==> src/rtl/piso_pkg.sv <==
// Shared types and helpers for the parallel-in/serial-out serializer.
// Latency: n/a (package only).
// Backpressure: n/a (package only).
package piso_pkg;

    typedef enum logic [1:0] {
        IDLE   = 2'd0,
        SHIFT  = 2'd1,
        PARITY = 2'd2
    } state_t;

    // Widest word the parity helper accepts; callers zero-extend into it.
    localparam int PAR_MAX_W = 64;

    // Bit-counter width for an N-bit word: it counts N-1 down to 0.
    function automatic int cnt_width(input int n);
        return (n < 2) ? 1 : $clog2(n);
    endfunction

    // Even parity: 1 when the word holds an odd number of ones.
    function automatic logic even_parity(input logic [PAR_MAX_W-1:0] v);
        return ^v;
    endfunction

endpackage

==> src/rtl/piso_bit_counter.sv <==
// Bits-remaining counter: loads N-1 on accept, decrements once per shifted bit.
// Latency: flags are combinational decodes of the registered count.
// Backpressure: none; load takes priority, holds at zero (no wrap).
// Ports: clk, rst (async active-low), i_load, i_dec -> o_last (count==0),
//        o_one (count==1, i.e. the next bit is the last data bit).
module piso_bit_counter #(
    parameter int N     = 4,
    parameter int CNT_W = 2
) (
    input  logic clk,
    input  logic rst,
    input  logic i_load,
    input  logic i_dec,
    output logic o_last,
    output logic o_one
);

    logic [CNT_W-1:0] r_cnt;

    always_ff @(posedge clk or negedge rst) begin
        if (!rst) begin
            r_cnt <= '0;
        end else if (i_load) begin
            r_cnt <= CNT_W'(N - 1);
        end else if (i_dec && (r_cnt != '0)) begin
            r_cnt <= r_cnt - CNT_W'(1);
        end
    end

    assign o_last = (r_cnt == '0);
    assign o_one  = (r_cnt == CNT_W'(1));

endmodule

==> src/rtl/piso_serializer.sv <==
// Parallel-in/serial-out stage feeding a serial shift register (so -> si).
// Latency: first bit on so one cycle after accept; N (N+1 with parity) cycles/word.
// Backpressure: din_ready only in IDLE or on the last bit, giving gapless reloads.
// Ports: clk, rst (async active-low), din[N-1:0]/din_valid/din_ready handshake,
//        so/so_valid serial output, done pulse on the final bit of each word.
// Option macro PISO_PARITY_EN: append one even-parity bit after the data bits.
module piso_serializer
    import piso_pkg::*;
#(
    parameter int N         = 4,
    parameter bit LSB_FIRST = 1'b0
) (
    input  logic         clk,
    input  logic         rst,
    input  logic [N-1:0] din,
    input  logic         din_valid,
    output logic         din_ready,
    output logic         so,
    output logic         so_valid,
    output logic         done
);

    localparam int CNT_W = cnt_width(N);
`ifdef PISO_PARITY_EN
    localparam bit PAR_EN = 1'b1;
`else
    localparam bit PAR_EN = 1'b0;
`endif

    state_t       r_state;
    logic [N-1:0] r_shreg;
    logic         r_so;
    logic         r_so_vld;
    logic         r_done;
`ifdef PISO_PARITY_EN
    logic         r_par;
`endif

    logic         w_cnt_last;
    logic         w_cnt_one;
    logic         w_last;
    logic         w_accept;
    logic         w_din_head;
    logic         w_sh_head;
    logic [N-1:0] w_din_shift;
    logic [N-1:0] w_sh_shift;

    // The head bit goes straight to so on load, so the register keeps only
    // the bits still to be sent.
    assign w_din_head  = LSB_FIRST ? din[0]     : din[N-1];
    assign w_din_shift = LSB_FIRST ? (din >> 1) : (din << 1);
    assign w_sh_head   = LSB_FIRST ? r_shreg[0] : r_shreg[N-1];
    assign w_sh_shift  = LSB_FIRST ? (r_shreg >> 1) : (r_shreg << 1);

    assign w_last    = ((r_state == SHIFT) && w_cnt_last && !PAR_EN) || (r_state == PARITY);
    assign din_ready = (r_state == IDLE) || w_last;
    assign w_accept  = din_valid && din_ready;

    piso_bit_counter #(
        .N     (N),
        .CNT_W (CNT_W)
    ) u_bit_counter (
        .clk    (clk),
        .rst    (rst),
        .i_load (w_accept),
        .i_dec  ((r_state == SHIFT) && !w_accept),
        .o_last (w_cnt_last),
        .o_one  (w_cnt_one)
    );

    always_ff @(posedge clk or negedge rst) begin
        if (!rst) begin
            r_state  <= IDLE;
            r_shreg  <= '0;
            r_so     <= 1'b0;
            r_so_vld <= 1'b0;
            r_done   <= 1'b0;
`ifdef PISO_PARITY_EN
            r_par    <= 1'b0;
`endif
        end else if (w_accept) begin
            // New word (from IDLE or on the last bit of the previous word).
            r_state  <= SHIFT;
            r_so     <= w_din_head;
            r_shreg  <= w_din_shift;
            r_so_vld <= 1'b1;
            r_done   <= 1'b0;
`ifdef PISO_PARITY_EN
            r_par    <= even_parity(PAR_MAX_W'(din));
`endif
        end else begin
            case (r_state)
                SHIFT: begin
                    if (!w_cnt_last) begin
                        r_so     <= w_sh_head;
                        r_shreg  <= w_sh_shift;
                        r_so_vld <= 1'b1;
                        // Count of 1 means the bit being loaded is the final data bit.
                        r_done   <= w_cnt_one && !PAR_EN;
                    end else begin
`ifdef PISO_PARITY_EN
                        r_state  <= PARITY;
                        r_so     <= r_par;
                        r_so_vld <= 1'b1;
                        r_done   <= 1'b1;
`else
                        r_state  <= IDLE;
                        r_so     <= 1'b0;
                        r_so_vld <= 1'b0;
                        r_done   <= 1'b0;
`endif
                    end
                end
                default: begin
                    r_state  <= IDLE;
                    r_so     <= 1'b0;
                    r_so_vld <= 1'b0;
                    r_done   <= 1'b0;
                end
            endcase
        end
    end

    assign so       = r_so;
    assign so_valid = r_so_vld;
    assign done     = r_done;

endmodule

==> config.mk <==
export PLATFORM = ihp-sg13g2
export DESIGN_NAME = piso_serializer
export DESIGN_NICKNAME = d
export VERILOG_FILES = /design/src/rtl/piso_pkg.sv /design/src/rtl/piso_bit_counter.sv /design/src/rtl/piso_serializer.sv
export SDC_FILE = /design/constraint.sdc
export NUM_CORES = 1
export LEC_CHECK = 0
export ABC_AREA = 1
export BUFFER_PORTS_ARGS = -buffer_cell sg13g2_buf_4
export CAP_MARGIN = 20
export CORE_AREA = 18 18 81 84
export DETAILED_ROUTE_END_ITERATION = 7
export DIE_AREA = 0 0 99 102
export SLEW_MARGIN = 5
export SYNTH_ARGS = -nofsm -noshare
export SYNTH_HDL_FRONTEND = slang
export SYNTH_SLANG_ARGS = --single-unit
==> constraint.sdc <==
create_clock -name clk -period 1.8 [get_ports clk]
set_input_delay 0.27 -clock clk [delete_from_list [all_inputs] [get_ports clk]]
set_output_delay 0.27 -clock clk [all_outputs]
set_load 0.05 [all_outputs]
==> impl.org, run 1 <==
** Finish
- Area added between synthesis and finish :: 27.1%
- Counting the fill cells in the layout gives slightly below 300.
- Once layout is done, the placed cells without fillers occupy between 800 and 900 um^2.
- For this run, the post-layout net count is 61.
- For this run, the share of the core covered by cells in the final layout is 21.6%.
- Leaving out fill and tap cells, the most frequent cell in the layout is sg13g2_buf_4.
- In the final layout, the share of cells above drive strength 1 is between 30% and 40%.
- 0 antenna diodes ended up in the layout.
- The top cell types in the final layout, fill and taps aside, are 10 x sg13g2_buf_4, 9 x sg13g2_dfrbpq_1, 6 x sg13g2_inv_1.

** Worst setup path
- Combined buffer and inverter count along the critical path :: 1
- Slowest cell on crit path :: sg13g2_dfrbpq_1
- STA classifies the critical path endpoint as an output port.
- Crit-path cells :: o21ai_1 -> buf_4
- The kind of cell with the highest combined delay along the critical path is flip-flops.
- Maximum fanout count along the critical path :: 4
- CP required :: 1530 ps
- The worst register-to-register path begins at u_bit_counter.r_cnt[0].
- The worst setup path is of the reg -> out kind.
- STA classifies the critical path startpoint as a flip-flop.
- Data arrival at the endpoint of the critical path :: 740 ps
- Crit. Startpoint :: u_bit_counter.r_cnt[0]
- Longest individual stage delay on the worst path :: between 200 and 250 ps

** Synthesis
- After synthesis, the cell types taking the most area are sg13g2_dfrbpq_1 65%, sg13g2_nand2_2 6.4%, sg13g2_nand2_1 5.3%.
- Cell taking the most area after synthesis :: sg13g2_dfrbpq_1
- The synthesized netlist contains 12 unique library cells.
- In this run the cell area of the synthesized design comes to 682 um^2.
- For this run, the number of Yosys warnings is 1.
- The number of nets in the synthesized netlist is 45.
- Syn avg cell area :: 18.0 um^2
- Share of Yosys cell area claimed by the top area cell type :: ~65%
- Number of instances in the synthesized netlist :: 38
- Flops & latches, synth :: 9
- Summing the sequential cell areas from Yosys gives 64.6% of the chip area.

** Timing
- Total negative slack :: 0 ps
- Clock skew on the completed layout was measured at 4.33 ps.
- Measured slew at the worst slew-check pin :: approximately 220 ps
- Setup violations remaining at the end of the flow were counted as 0.
- The final-report hold violation count came to 0.
- Maximum operating frequency :: between 0.9 and 1 GHz
- The number of max-fanout violations in the final report was 0.
- The count of pins over their slew limit came to 0.
- After layout, the minimum clock period comes to between 1000 and 1500 ps.
- Setup repair after global routing left no endpoint under its margin.
- Part of the cycle the worst path needs :: 56.0%
- The worst pin sits at a relative slew slack of just over 90%.

** Pwr
- Combinational Power Share :: 33.1%
- Switching power :: 229 uW
- Share of total power consumed by net switching :: between 30% and 40%
- Cell leakage power :: 197 nW
- Across the VDD grid, the largest voltage drop is approximately 0.0024 V.
- Power Dens Cells :: ~840 mW/mm^2
- In this run, flip-flops and latches consume between 50% and 60% of the power.
- P_int :: around 500 uW
- Clk network pwr share :: roughly a tenth

** Global routing
- The number of global-route vias before repair was ~310.
- Final global-route overflow total :: 0
- Entering global routing, the biggest net connects 9 pins.
- Overall fraction of global-route tracks in use :: 1.95%
- The initial antenna violation count came to 0.
- The first global-routing pass estimated 1.98 mm of wire.

** Die
- The initialized floorplan defines 17 standard-cell rows.
- Initial Util :: roughly 17%
- Number of primary I/O pins :: 11
- The floorplan step defined a core boundary enclosing between 0.004 and 0.005 mm^2.
- Full die area :: ~0.010 mm^2
- In this run the vertical extent of the chip is a little over 100 um.
- Number of tap cells inserted :: 0
- Measured along the x axis, the die boundary spans approximately 99 um.

** Place
- After legalization and detailed placement, the total HPWL measured around 1.0 mm.
- IO Port Bufs :: 10
- Final weighted congestion in routability-driven placement :: around 0.45
- The placed instances occupy a cell area of between 800 and 900 um^2.

** Clock network
- Number of buffers inserted to repair setup after CTS :: 0
- CTS sink count :: 9
- Resized Gates After CTS :: 0
- The tree is rooted in a sg13g2_buf_2.
- Maximum level of the CTS H-tree :: 1
- Clock-pin slew was measured on the worst setup and hold paths at ~50 ps.
- Buffers inserted during clock tree synthesis total 3.
- Clock Path Buffers :: 2
- The clock reaches the later pin of the worst-skew pair after around 150 ps.
- After clock tree synthesis, the flow added hold-fix buffers numbering 0.
- TritonCTS built the clock tree.

** Detailed routing
- In the detailed route, the total length drawn on Metal4 is 6 um.
- In the final routing, the length of wire on Metal2 measures around 710 um.
- After detailed routing, the number of vias per cell comes to 5.28.
- After detailed routing, the number of remaining DRC violations is 0.
- Post-DRT Antenna Nets :: 0
- After detailed routing, the average wire length per cell comes to 23.2 um.
- Final Routed Wirelength :: 1.23 mm
- Number of DRC violations after detailed-routing iteration 0 :: 31
- The first detailed-routing pass took 3 iterations.
- Summed over all nets, wire length on Metal3 after detailed routing comes to a little over 500 um.
- Via total after detailed routing :: 280

** Job
- Across the run, the number of max-cap violations was 0.

** Hold path
- The worst hold path belongs to the class in -> async.

** Status
- The run finished with clean final reports.
metal layers:
metal / part of all wire, % / track usage, %
Metal5: 0 / 0
Metal4: 0.49 / 0
Metal3: 41 / 3.12
Metal2: 58 / 4.84
final timing paths:
| kind | cells past startpoint | slack, ps | to |
|---|---|---|---|
| max | 2 | 790 | din_ready |
| min | 1 | 280 | r_shreg[1] |
| min reg2reg | 2 | 300 | r_shreg[1] |
| max in group asynchronous | 2 | 1230 | so_valid |
| min in group clk | 3 | 290 | r_shreg[1] |
| max reg2reg | 3 | 1050 | r_shreg[1] |
per-stage QoR:
step / worst slack [ps] / hold slack [ps] / total power [mW] / instances
floorplan: 773 / 267 / 0.572 / 38
global placement: 988 / 278 / 0.650 / 49
detailed placement: 969 / 289 / 0.661 / 49
CTS: 778 / 276 / 0.736 / 53
global route: 719 / 264 / 0.778 / 53
finish: 793 / 284 / 0.730 / 53
logic make-up (layout without fill, tap and decap cells):
group | count (synthesis) | after routing | share of synthesized area, %
AO/OA/AOI/OAI | 4 | 4 | 5.32
buffers and inverters | 6 | 21 | 5.05
AND/OR/NAND/NOR | 19 | 19 | 25.0
flip-flops | 9 | 9 | 64.6
worst register-to-register path, delay by kind of cell, from the launching register on:
kind,cells,stage delay [ps]
AND/OR/NAND/NOR,1,120
AO/OA/AOI/OAI,2,280
flip-flops,1,210
flip-flops by register name, summed over array words and instances (netlist names):
name,count
u_bit_counter.r_cnt,2
r_shreg,3
done,1
r_state,1
so,1
so_valid,1
power by group through the flow:
stage | registers (mW) | clock network (mW) | logic, mW
2_1_floorplan | 0.452 | 0 | 0.120
5_1_grt | 0.421 | 0.0860 | 0.271
3_3_place_gp | 0.414 | 0 | 0.236
4_1_cts | 0.414 | 0.0785 | 0.244
3_5_place_dp | 0.418 | 0 | 0.242
6_report | 0.414 | 0.0744 | 0.242
Yosys cell counts:
master           instances
sg13g2_nor2_1            3
sg13g2_nand3_1           3
sg13g2_o21ai_1           3
sg13g2_nor2_2            1
sg13g2_a21oi_1           1
sg13g2_dfrbpq_1          9
sg13g2_nand4_1           2
sg13g2_nand2_2           4
sg13g2_nor2b_1           1
sg13g2_nand2_1           5
sg13g2_inv_2             1
sg13g2_inv_1             5
area by class of cell:
class | instances | area [um^2] | area share, %
Clock inverter | 1 | 5.44 | 0.628
Clock buffer | 3 | 27.2 | 3.14
Multi-Input combinational cell | 23 | 207 | 23.8
Timing Repair Buffer | 11 | 152 | 17.6
Sequential cell | 9 | 441 | 50.8
Inverter | 6 | 34.5 | 3.97
Power figures use the tool's default switching activity.
==> run 2: changes to the inputs <==
clock period = 0.9 ns   (was 1.8 ns; I/O delays follow)
==> run 2 against run 1 <==
Net effect: wire length down 7.8%; sequential share of layout area down 0.32 points; first-iteration DRC count up 48%; total power up 100%; count of clock-buffer cells in the layout unchanged; sequential power up 100%; critical path type unchanged; largest cell class unchanged.
==> impl.org, run 2 (synthesis gave the netlist of run 1 again) <==
** Timing
- Maximum operating frequency :: between 1 and 1.5 GHz
- Part of the cycle the worst path needs :: between 80% and 90%
- The final-report hold violation count was 0 (unchanged).
- Setup repair after global routing left no endpoint under its margin.
- The worst max-slew margin expressed relative to the limit came to 95.0% (+3.7 points).
- Pins over their fanout limit :: 0 (unchanged)
- Final setup fails :: 0 (unchanged)
- Measured slew at the worst slew-check pin :: 125 ps (-92.0 ps)
- The count of pins over their slew limit was 0 (unchanged).
- For the finished layout, the period the worst path requires is ~800 ps.
- The worst clock skew came to 6.14 ps (+1.82 ps).

** Worst setup path
- CP required :: 760 ps (-770 ps)
- The maximum fanout encountered on the critical timing path came to 4 (unchanged).
- Category of the critical setup timing path :: reg -> out
- The worst setup path is launched from a flip-flop.
- Critical path capture point type :: output port
- Data arrival at the endpoint of the critical path :: 670 ps (-70 ps)

** Pwr
- The net switching power figure was 458 uW (+100%).
- The power per cell area came to 1680 mW/mm^2 (+100%).
- The leakage power was 197 nW (about the same).
- Combinational Power Share :: 33.1% (about the same)
- The final total power is 1.48 mW (+100%).
- Share of total power consumed by net switching :: 30.9% (-0.35 points)
- Part of the power in registers :: 56.4% (-0.3 points)
- The largest vdd supply drop came to 0.00337 V (+38%).
- The clock power share came to 10.5% (+0.3 points).
- The internal power was 1.02 mW (+100%).

** Clock network
- The quantity of gates resized following cts came to 0 (unchanged).
- The maximum level of the CTS H-tree came to 1 (unchanged).
- Clock Path Buffers :: 2 (unchanged)
- The total clock sinks was 9 (unchanged).
- Clock-pin slew on the worst setup and hold paths :: 60 ps (about the same)
- TritonCTS built the clock tree.
- Clock insertion delay at the later pin of the skew report :: 160 ps (about the same)
- Root Buffer Master :: sg13g2_buf_2
- The number of clock buffers inserted by TritonCTS came to 3 (unchanged).

** Finish
- Antenna diode count :: 0 (unchanged)
- Register with the most flip-flops :: r_shreg
- The non-filler instance count after layout is 54 (+1.9%).
- The flip-flop count of the largest register, all copies and words added came to 3 (unchanged).
- The layout net count is 62 (+1.6%).
- Area added between synthesis and finish :: 29.0%
- Biggest regs :: r_shreg x3, u_bit_counter.r_cnt x2
- In the layout the commonest cells are 10 x sg13g2_buf_4, 7 x sg13g2_dfrbpq_1, 6 x sg13g2_inv_1.
- The library cell used most frequently in the layout, excluding fill and tap cells, is sg13g2_buf_4.
- The proportion of layout cells with a drive suffix above 1 was 40.7% (+4.9 points).
- Utilization after layout :: 21.9% (+0.32 points)

** Global routing
- First-pass GRT wire length :: 1.74 mm (-12%)
- The maximum number of pins on one net before global-route repair came to 9 (unchanged).
- Overall fraction of global-route tracks in use :: 1.77% (-0.18 points)
- Final global-route overflow total :: 0 (unchanged)
- The number of global-route vias before repair is 306 (-1.9%).
- Antenna violations before repair :: 0 (unchanged)

** Place
- Final weighted congestion in routability-driven placement :: 0.457 (+1.1%)
- The total instance count after detailed placement came to 49 (unchanged).
- IO Port Bufs :: 10 (unchanged)
- The HPWL reported at the end of detailed placement was 894 um (-12%).

** Detailed routing
- Detailed-router iteration count before antenna repair :: 4 (+1)
- The final wirelength is 1.13 mm (-7.8%).
- The violation count after the first detailed-routing iteration was 46 (+48%).
- Vias/cell :: 5.28 (about the same)
- Via total after detailed routing :: 285 (+1.8%)
- Routed WL per cell :: 21.0 um (-9.5%)
- The count of unresolved DRC violations after routing came to 0 (unchanged).
- Post-DRT Antenna Nets :: 0 (unchanged)

** Die
- Floorplan Core Area :: 0.00401 mm^2 (unchanged)
- Initial Util :: 17.0% (unchanged)
- The cell row count was 17 (unchanged).
- The count of boundary I/O pins is 11 (unchanged).
- The die outline width is 99 um (unchanged).
- Die H :: 102 um (unchanged)
- Number of tap cells inserted :: 0 (unchanged)
- Full die area :: 0.0101 mm^2 (unchanged)

** Hold path
- Hold WC Path Type :: in -> async

** Status
- Outcome :: complete, no violations

** Job
- Number of maximum-capacitance violations :: 0 (unchanged)
==> run 2: cell types whose count changed in the layout (fill, tap and decap cells not counted), sizes merged <==
cell,previous run,this run
buf,14,15
==> run 2: routing by layer <==
metal	up-vias	track usage [%]	wire, um
Metal5	-	0	0
Metal4	0	0	11
Metal3	4	3.08	501
Metal2	122	4.09	619
Metal1	159	-	-
==> run 2: area by class of cell <==
cell class,instances,area [um^2]
clock inverter,1,5.44
sequential,9,445
timing repair buffer,12,161
multi-input combinational,23,207
inverter,6,34.5
fill,295,3130
clock buffer,3,27.2
==> run 2: through the flow <==
stage / setup slack, ps / TNS (ps) / instance area, um^2 / hold WS (ps)
6_report: 96.2 / 0 / 880 / 143
2_1_floorplan: -122 / -429 / 686 / 232
3_3_place_gp: 149 / 0 / 840 / 266
4_1_cts: 78.7 / 0 / 880 / 136
5_1_grt: 36.0 / 0 / 880 / 123
3_5_place_dp: 139 / 0 / 840 / 267
==> run 2: final timing paths <==
path | startpoint | to | slack (ps) | depth (start not counted)
worst max-delay path | u_bit_counter.r_cnt[0] | din_ready | 100 | 2
worst min-delay path | rst | r_shreg[1] | 140 | 1
worst max register to register | u_bit_counter.r_cnt[0] | so | 140 | 4
worst min register to register | u_bit_counter.r_cnt[1] | done | 280 | 1
max in group asynchronous | rst | done | 560 | 2
min in group clk | din[3] | so | 150 | 3
==> run 2: power by group through the flow <==
stage	Combinational (mW)	Clock (mW)	Sequential, mW
final	0.489	0.156	0.834
after global routing	0.534	0.182	0.846
after CTS	0.499	0.164	0.834
after detailed placement	0.486	0	0.844
after global placement	0.479	0	0.840
after floorplan	0.241	0	0.912
==> run 2: what timing repair did <==
action / CTS / global route
setup buffers: 1 / 0
setup endpoints to repair: 1 / 0
hold buffers: 0 / 0
==> run 2: critical path, cell delays in order (launching register included) <==
cell,delay (ps)
sg13g2_dfrbpq_2,210
sg13g2_o21ai_1,130
sg13g2_buf_4,170
==> run 3: changes to the inputs <==
ABC_AREA = not set   (was 1)
==> run 3 against run 2 <==
Net effect: clock skew up 1.6 ps; via count down 1.4%; synthesized cell count down 7.9%; largest power group unchanged.
==> impl.org, run 3 <==
** Synthesis
- The biggest area contributor in the post-synthesis netlist is sg13g2_dfrbpq_1.
- Netlist Area Pre-Place :: 689 um^2 (+1.1%)
- The post-synthesis net count was 42 (-6.7%).
- Sequential element share of the synthesized area :: 64.0% (-0.68 points)
- Top flip-flop cell by instance count after synthesis :: sg13g2_dfrbpq_1
- The post-synthesis register bit count was 9 (unchanged).
- Most frequent cell after synthesis :: sg13g2_dfrbpq_1
- The count of cell types in the netlist is 14 (+2).
- Yosys Warn Count :: 1 (unchanged)
- The synthesized instance count was 35 (-7.9%).
- The area share of the leading cell type in the synthesized netlist is 64.0% (-0.68 points).
- Sorting the synthesized cells by how often they occur yields 9 x sg13g2_dfrbpq_1, 6 x sg13g2_nor2_1, 5 x sg13g2_a21oi_1.
- Cells taking the most area after synthesis :: sg13g2_dfrbpq_1 64%, sg13g2_a21oi_1 6.6%, sg13g2_nor2_1 6.3%
- Syn avg cell area :: 19.7 um^2 (+9.7%)

** Detailed routing
- Routed WL per cell :: 20.6 um (-1.9%)
- The via total after detailed routing was 281 (-1.4%).
- Number of remaining DRC errors :: 0 (unchanged)
- The Metal3 wire length came to 573 um (+14%).
- Routed length on Metal2 :: 549 um (-11%)
- Wire length on Metal4 :: 9 um (-18%)
- The number of nets with antenna violations after detailed routing was 0 (unchanged).
- Vias/cell :: 5.11 (-3.2%)
- The violation count after the first detailed-routing iteration is 21 (-54%).
- The final wirelength came to 1.13 mm (about the same).
- Detailed-router iteration count before antenna repair :: 2 (-2)

** Clock network
- TritonCTS clock tree :: done
- The total clock sinks is 9 (unchanged).
- Clock-pin slew on the worst setup and hold paths :: 60 ps (about the same)
- Number of buffers added by the clock tree synthesis step :: 3 (unchanged)
- Clock Path Buffers :: 2 (unchanged)
- Clock insertion delay at the later pin of the skew report :: 160 ps (about the same)
- The maximum level of the CTS H-tree came to 1 (unchanged).
- Root Buffer Master :: sg13g2_buf_2

** Worst setup path
- The reg2reg setup slack was 160 ps (+20 ps).
- The worst register-to-register path begins at u_bit_counter.r_cnt[0].
- Launching element type of the critical path :: flip-flop
- The worst setup path is of the reg -> out kind.
- Slowest cell on crit path :: sg13g2_dfrbpq_2
- Longest individual stage delay on the worst path :: 200 ps (about the same)
- The maximum fanout encountered on the critical timing path was 4 (unchanged).
- In this run the critical register-to-register path is captured at so.
- Critical path capture point type :: output port
- The critical path goes through o21ai_1 -> buf_4.
- The number of cells on the worst reg-to-reg path came to 4 (unchanged).
- The data arrival time of the worst path came to 680 ps (about the same).
- The data required time of the critical path was 760 ps (about the same).

** Timing
- Final period demand of the worst path :: 819 ps (+15.1 ps)
- The worst path setup slack after routing was 81.2 ps (-15.1 ps).
- Relative slew margins :: 94.3% (-0.70 points)
- Maximum operating frequency :: 1.22 GHz (-1.8%)
- The post-route clock period utilization came to 91.0% (+1.7 points).
- Final Hold Vio Count :: 0 (unchanged)
- Pins over their fanout limit :: 0 (unchanged)
- The transition time at the pin with the least slew margin came to 143 ps (+17.4 ps).
- Setup repair after global routing could not meet its margin everywhere.
- Skew final :: 7.70 ps (+1.56 ps)
- The total setup violations reported at the end of the flow is 0 (unchanged).
- The count of pins over their slew limit was 0 (unchanged).

** Finish
- Share of cells above drive strength 1 :: 29.1% (-12 points)
- The number of fill cells is 287 (-2.7%).
- Biggest regs :: r_shreg x3, u_bit_counter.r_cnt x2
- Relative to the synthesized area, the layout overhead comes to 29.5%.
- The flip-flop count of the largest register, all copies and words added is 3 (unchanged).
- Antenna diode count :: 0 (unchanged)
- Most common cell after layout, fill and taps aside :: sg13g2_buf_4
- The layout net count came to 63 (+1.6%).
- Counting flops per register, the top entry is r_shreg.
- Final standard cell area without fillers :: 893 um^2 (+1.4%)
- In the layout the commonest cells are 10 x sg13g2_buf_4, 7 x sg13g2_dfrbpq_1, 7 x sg13g2_buf_1.

** Global routing
- The initial antenna violation count came to 0 (unchanged).
- The number of global-route vias before repair is 294 (-3.9%).
- The global-route usage over all layers came to 1.80% (+0.031 points).
- The global-route wire length before repair is 1.86 mm (+7.0%).
- Maximum number of pins on one net before global-route repair :: 9 (unchanged)
- Final global-route overflow total :: 0 (unchanged)

** Place
- The cell area after placement came to 820 um^2 (-2.4%).
- The weighted congestion at the end of routability-driven global placement is 0.470 (+2.9%).
- The number of port buffers is 10 (unchanged).
- Pre-CTS setup slack :: 54.4 ps (-84.5 ps)

** Die
- Die width :: 99 um (unchanged)
- Standard-cell row count :: 17 (unchanged)
- Floorplan Core Area :: 0.00401 mm^2 (unchanged)
- The die extent in y was 102 um (unchanged).
- The area of the die was 0.0101 mm^2 (unchanged).
- Number of tap cells inserted :: 0 (unchanged)
- The count of boundary I/O pins is 11 (unchanged).
- Initial Util :: 17.2% (+0.18 points)

** Pwr
- Clk network pwr share :: 10.0% (-0.5 points)
- Part of the power in registers :: 55.4% (-1.0 points)
- The share of power burned in combinational logic was 34.6% (+1.5 points).
- Cell leakage power :: 198 nW (+0.52%)
- The largest vdd supply drop is 0.0165 V (+390%).
- The share of total power consumed by net switching is 29.2% (-1.7 points).
- The power per cell area was 1710 mW/mm^2 (+1.8%).
- P_int :: 1.08 mW (+5.8%)
- Switching power :: 446 uW (-2.6%)

** Hold path
- In this run the worst hold path is classified as in -> async.

** Status
- The run finished with clean final reports.

** Job
- The max-cap check violation count was 0 (unchanged).
[run 3: cell count changes after synthesis, sizes merged, moves of 2 or more]
cell    delta
nand2b     +2
nand3      -2
nor2       +2
nand4      -2
buf        +2
inv        -5
nand2      -7
a21oi      +4
[run 3: worst max-delay path, delay by kind of cell (launching register included)]
family | cells | cell delay, ps
DFF | 1 | 200
buffers and inverters | 1 | 180
AOI/OAI and AO/OA | 1 | 150
[run 3: what timing repair did]
| item | 4_1_cts | 5_1_grt |
|---|---|---|
| hold buffers | 0 | 0 |
| setup buffers | 1 | 4 |
| endpoints found under the setup margin | 1 | 1 |
| hold endpoints to repair | 0 | 0 |
| pin swaps | 1 | 1 |
| resized for setup | 0 | 2 |
[run 3: cell families after synthesis]
kind of cell           Yosys count  synth area share [%]
AOI/OAI and AO/OA                8                  10.8
buffers and inverters            3                  6.32
DFF                              9                  64.0
muxes                            1                  2.63
and+or+nand+nor                 14                  16.3
[run 3: worst max-delay path by stage]
stage                                      start    endpoint  slack, ps  depth (start not counted)
after floorplan           u_bit_counter.r_cnt[0]          so        190                          4
after CTS                 u_bit_counter.r_cnt[0]   din_ready         40                          2
after detailed placement  u_bit_counter.r_cnt[0]  r_shreg[3]         50                          4
after global placement    u_bit_counter.r_cnt[0]  r_shreg[3]        110                          4
final                     u_bit_counter.r_cnt[0]   din_ready         80                          2
after global routing      u_bit_counter.r_cnt[0]   din_ready         -5                          2
[run 3: metrics by stage]
step                utilization [%]  hold slack, ps  std cells  TNS [ps]  total power [mW]
global placement               20.5             274         46         0              1.32
detailed placement             20.5             284         46         0              1.33
finish                         22.3             143         55         0              1.53
CTS                            21.4             137         51         0              1.49
floorplan                         -             232         35         0              1.18
global route                   22.3             128         55     -5.31              1.64
[run 3: cell type report]
type	count	area [um^2]	share of cell area, %
inverter	1	5.44	0.610
multi-input combinational	23	205	23.0
sequential	9	445	49.8
clock inverter	1	5.44	0.610
clock buffer	3	27.2	3.05
timing repair buffer	18	205	23.0
[run 3: per-layer routing]
| layer | vias to the layer above | part of all wire (%) | GRT usage (%) |
|---|---|---|---|
| Metal3 | 2 | 51 | 3.46 |
| Metal2 | 116 | 48 | 3.76 |
| Metal1 | 163 | - | - |
| Metal5 | - | 0 | 0 |
| Metal4 | 0 | 0.80 | 0 |
[run 3: power by group through the flow]
stage / Clock (mW) / Sequential, mW / Combinational [mW]
global route: 0.178 / 0.861 / 0.597
global placement: 0 / 0.844 / 0.474
finish: 0.153 / 0.846 / 0.528
floorplan: 0 / 0.930 / 0.252
CTS: 0.158 / 0.843 / 0.494
detailed placement: 0 / 0.850 / 0.482
